## src/rtl/mem_stage_bus.sv

```systemverilog
// Memory-stage bus: one load/store at a time, strobes one channel, waits its read latency, responds.
// Optional MEM_STAGE_BUS_STATS_EN adds saturating read/write/error response counters.
module mem_stage_bus #(
  parameter int          ADDR_W = 17,
  parameter int          DATA_W = 12,
  parameter int          NUM_CH = 4,
  parameter int          CH_W   = 2,
  parameter logic [15:0] CH_LAT = 16'h5555,
  parameter logic [7:0]  CH_RO  = 8'b0000_0100
) (
  input  logic                     clock,
  input  logic                     reset_n,
  input  logic                     req_valid,
  output logic                     req_ready,
  input  logic                     req_wen,
  input  logic [CH_W-1:0]          req_ch,
  input  logic [ADDR_W-1:0]        req_addr,
  input  logic [DATA_W-1:0]        req_wdata,
  output logic                     rsp_valid,
  output logic                     rsp_err,
  output logic [DATA_W-1:0]        rsp_rdata,
  output logic [NUM_CH-1:0]        ch_en,
  output logic [NUM_CH-1:0]        ch_wen,
  output logic [ADDR_W-1:0]        ch_addr,
  output logic [DATA_W-1:0]        ch_wdata,
  input  logic [NUM_CH*DATA_W-1:0] ch_rdata,
  output logic [1:0]               dbg_state
`ifdef MEM_STAGE_BUS_STATS_EN
  ,
  output logic [15:0]              rd_count,
  output logic [15:0]              wr_count,
  output logic [15:0]              err_count
`endif
);

  typedef enum logic [1:0] {IDLE = 2'd0, STROBE = 2'd1, WAIT = 2'd2} state_t;

  state_t              state_q, state_d;
  logic                wen_q;
  logic [CH_W-1:0]     ch_q;
  logic [1:0]          cnt_q;
  logic                in_range, ro_hit, req_err, accept;
  logic [NUM_CH-1:0]   req_onehot;
  logic [1:0]          lat_fld, lat_eff;
  logic [DATA_W-1:0]   rdata_sel;

  // Handshake: a request transfers on a rising edge where req_valid & req_ready;
  // req_ready depends on state only, so the requester may hold valid with no feedback path.
  assign req_ready = (state_q == IDLE);
  assign accept    = req_valid & req_ready;
  assign dbg_state = state_q;

  always_comb begin
    in_range   = 1'b0;
    ro_hit     = 1'b0;
    req_onehot = '0;
    lat_fld    = 2'd1;
    rdata_sel  = '0;
    for (int i = 0; i < NUM_CH; i++) begin
      if (req_ch == CH_W'(i)) begin
        in_range      = 1'b1;
        ro_hit        = CH_RO[i];
        req_onehot[i] = 1'b1;
      end
      if (ch_q == CH_W'(i)) begin
        lat_fld   = CH_LAT[2*i +: 2];
        rdata_sel = ch_rdata[DATA_W*i +: DATA_W];
      end
    end
  end

  assign req_err = ~in_range | (req_wen & ro_hit);
  // A zero latency field would leave no cycle for the memory to answer.
  assign lat_eff = (lat_fld == 2'd0) ? 2'd1 : lat_fld;

  always_ff @(posedge clock or negedge reset_n) begin
    if (!reset_n) state_q <= IDLE;
    else          state_q <= state_d;
  end

  always_comb begin
    state_d = state_q;
    unique case (state_q)
      IDLE:    if (accept && !req_err) state_d = STROBE;
      STROBE:  state_d = wen_q ? IDLE : WAIT;
      WAIT:    if (cnt_q == 2'd0) state_d = IDLE;
      default: state_d = IDLE;
    endcase
  end

  always_ff @(posedge clock or negedge reset_n) begin
    if (!reset_n) begin
      wen_q     <= 1'b0;
      ch_q      <= '0;
      cnt_q     <= '0;
      ch_en     <= '0;
      ch_wen    <= '0;
      ch_addr   <= '0;
      ch_wdata  <= '0;
      rsp_valid <= 1'b0;
      rsp_err   <= 1'b0;
      rsp_rdata <= '0;
    end else begin
      rsp_valid <= 1'b0;
      rsp_err   <= 1'b0;
      ch_en     <= '0;
      ch_wen    <= '0;
      unique case (state_q)
        IDLE: begin
          if (accept) begin
            wen_q <= req_wen;
            ch_q  <= req_ch;
            if (req_err) begin
              rsp_valid <= 1'b1;
              rsp_err   <= 1'b1;
              rsp_rdata <= '0;
            end else begin
              ch_en    <= req_onehot;
              ch_wen   <= req_wen ? req_onehot : '0;
              ch_addr  <= req_addr;
              ch_wdata <= req_wdata;
            end
          end
        end
        STROBE: begin
          if (wen_q) begin
            rsp_valid <= 1'b1;
            rsp_rdata <= '0;
          end else begin
            cnt_q <= lat_eff - 2'd1;
          end
        end
        WAIT: begin
          // The last WAIT cycle is the one in which the channel's data is valid.
          if (cnt_q == 2'd0) begin
            rsp_valid <= 1'b1;
            rsp_rdata <= rdata_sel;
          end else begin
            cnt_q <= cnt_q - 2'd1;
          end
        end
        default: ;
      endcase
    end
  end

`ifdef MEM_STAGE_BUS_STATS_EN
  // wen_q still describes the responding transaction during its rsp_valid cycle.
  always_ff @(posedge clock or negedge reset_n) begin
    if (!reset_n) begin
      rd_count  <= '0;
      wr_count  <= '0;
      err_count <= '0;
    end else if (rsp_valid) begin
      if (rsp_err) begin
        if (err_count != 16'hFFFF) err_count <= err_count + 16'd1;
      end else if (wen_q) begin
        if (wr_count != 16'hFFFF) wr_count <= wr_count + 16'd1;
      end else begin
        if (rd_count != 16'hFFFF) rd_count <= rd_count + 16'd1;
      end
    end
  end
`endif

endmodule

```

## config.mk

```make
export PLATFORM = asap7
export DESIGN_NAME = mem_stage_bus
export DESIGN_NICKNAME = d
export VERILOG_FILES = /design/src/rtl/mem_stage_bus.sv
export SDC_FILE = /design/constraint.sdc
export NUM_CORES = 1
export LEC_CHECK = 0
export BUFFER_PORTS_ARGS = -buffer_cell BUFx4_ASAP7_75t_R
export CAP_MARGIN = 25
export CORE_MARGIN = 0.5
export CORE_UTILIZATION = 45
export CORNER = TC
export CTS_BUF_LIST = BUFx4_ASAP7_75t_R
export CTS_CLUSTER_SIZE = 28
export DETAILED_ROUTE_END_ITERATION = 12
export GPL_TIMING_DRIVEN = 1
export HOLD_SLACK_MARGIN = 15.0
export PLACE_DENSITY = 0.74
export RECOVER_POWER = 25
export SYNTH_ARGS = -nofsm -noshare
export SYNTH_HDL_FRONTEND = slang
export SYNTH_SLANG_ARGS = --single-unit
```

## constraint.sdc

```tcl
# times in ps, capacitances in fF
create_clock -name clock -period 570 [get_ports clock]
set_input_delay 57 -clock clock [delete_from_list [all_inputs] [get_ports clock]]
set_output_delay 57 -clock clock [all_outputs]
set_load 5 [all_outputs]
```

==> out/results.ini <==
[outcome]
status = finished clean

[routing]
vias = 3369
drt_wl_total_um = 905
wl_per_cell_um = 1.60
first_iter_violations = 75
drc = 0
first_pass_iters = 2
postRouteAntennaNets = 0
vias_per_cell = 5.95

[placement]
post_dp_cell_area_sq_um = 59.4
portBuffers = 135
dp_hpwl_um = 689
globalplace.congestion = 0.527

[yosys]
ys_warn_count = 1
yosys-top-cells-area = DFFASRHQNx1, AND2x2, AO21x1
yosysTopAreaCell = DFFASRHQNx1
netlist_area_sq_um = 42.6
synth_flop_cell = DFFASRHQNx1
synth-seq-cells = 57
yosys.area.top_type_share = 0.507
ys_types = 27
synth_seq_area_share = 0.507
async_flop_share = 1.00
netlist_instances = 308
syn_area_per_cell_sq_um = 0.138

[sta]
post-route-min-period_ps = 385
max-slew-margin-rel = 0.194
fmax_ghz = 2.59
tightest_slew_ps = 258
fin_crit_sh = 0.676
hold_viol = 0
drv_slew = 0
finalClockSkew_ps = 4.70
rsz0062_at_grt = false
finalSetupViolations = 0
fin_setup_tns_ps = 0

[finish]
final_common_cell = BUFx4
final_area_sq_um = 60.7
layout_common_cells = BUFx4, INVx1, AND2x2
final_nets = 575
fillers = 521
layout-drive-gt1-share = 0.470
diodes = 0
syn_to_final_growth_pct = 42.3

[worst_setup_path]
cp-endpoint = ch_addr[4]
worstSetupStartpoint = dbg_state[0]
path_class = reg2reg
critPathRequiredTime_ps = 624
critPathCaptureType = flop
critPathMaxStageDelay_ps = 106
cp-start-kind = flop
r2r-end = ch_addr[4]
reg2reg_depth = 4
cp_slowest_cell = INVx1
worstPathArrival_ps = 439
crit_fanout = 30
path_cells = NAND3x2 -> AO31x2 -> INVx1 -> OA21x2
r2r_start = dbg_state[0]
rrSetupSlack_ps = 185

[pwr]
ir_drop_mv = 2.73
p_leak_nw = 44.6
p_total_uw = 520
cellPowerDensity_nw_per_um2 = 8580

[die]
die_area_sq_um = 115
die_y_um = 10.7
ios = 137
core_area_sq_um = 91.3
start_util = 0.467
rows = 35
dieWidth_um = 10.7

[cts]
h-tree-depth = 3
clk_pin_slew_ps = 21
cts_resized = 0
cts.sinks = 57
clk_latency_ps = 61
hold_buffers = 0
cts_max_path_buffers = 2
clockRootBuffer = BUFx4
cts-buffers-inserted = 9
cts_setup_buffers = 0
cts_tree = built

[global_route]
grt_pass1_wl_um = 1480
grt_usage = 0.102
overflow = 0
grt_pass1_vias = 3349
grt_start_max_net_pins = 58

[flow_run]
maxCapViolCount = 0

[worst_hold_path]
whs_path_depth = 2
min_path_type = in2reg

## worst min-delay path by stage
stage | start | to
global route | req_addr[15] | ch_addr[15]
CTS | req_wdata[10] | ch_wdata[10]
detailed placement | ch_q[1] | ch_q[1]
finish | req_wdata[10] | ch_wdata[10]
floorplan | reset_n | ch_addr[0]
global placement | ch_q[1] | ch_q[1]
## power breakdown
group	switching [mW]	total [mW]	internal (mW)
logic	0.138	0.279	0.141
clock network	0.0425	0.0764	0.0339
registers	0.0155	0.165	0.150
## per-layer routing
metal,track usage,vias to the layer above,routed length (um)
M1,-,1297,-
M2,0.230,1722,314
M3,0.187,263,403
M4,0.0463,87,124
M5,0.0457,0,63
M6,0,0,0
M7,0,-,0
## registers in the layout (all words and copies together), names as in the netlist
| signal | count |
|---|---|
| ch_addr | 17 |
| ch_wen | 3 |
| wen_q | 1 |
| dbg_state | 2 |
| cnt_q | 2 |
| ch_wdata | 12 |
| rsp_err | 1 |
| ch_q | 2 |
| ch_en | 4 |
| rsp_valid | 1 |
| rsp_rdata | 12 |
## cell families after synthesis
| logic type | after synthesis | share of synthesized area |
|---|---|---|
| compound gates | 84 | 0.197 |
| buf+inv | 77 | 0.0971 |
| flops | 57 | 0.507 |
| other cells | 2 | 0.00205 |
| simple gates | 88 | 0.198 |
## through the flow
stage | setup slack, ps | cells | hold WS (ps) | util
CTS | 184 | 566 | 20.8 | 0.665
detailed placement | 191 | 551 | 62.0 | 0.650
finish | 185 | 566 | 22.0 | 0.664
global route | 166 | 566 | 17.2 | 0.664
floorplan | 312 | 364 | 35.8 | -
global placement | 199 | 551 | 62.4 | 0.650
## critical path, delay by kind of cell, from the launching register on
kind | cells | cell delay [ps]
AO/OA/AOI/OAI | 2 | 128
flip-flops | 1 | 93
AND/OR/NAND/NOR | 1 | 44
buffers and inverters | 1 | 106
## cells in the mapped netlist, types with 2 or more instances
cell type	instances
BUFx3	3
AND2x2	58
OR4x2	3
INVx1	58
AO21x1	55
BUFx2	12
BUFx6f	2
OR4x1	9
DFFASRHQNx1	57
AND3x1	7
NAND2x1	2
OA21x2	13
AND4x2	4
AO22x1	12
## layout make-up
cell class,instances,area (sq um),share of cell area
flip-flops and latches,57,21.6,0.356
multi-input cells,172,16.8,0.277
repair buffers,135,13.7,0.227
inverters,59,2.60,0.0428
tie cells,58,2.54,0.0418
well taps,70,2.04,0.0336
clock buffers,10,1.02,0.0168
clock inverters,5,0.321,0.00529
Note: power is estimated with default switching activity, not from simulation.
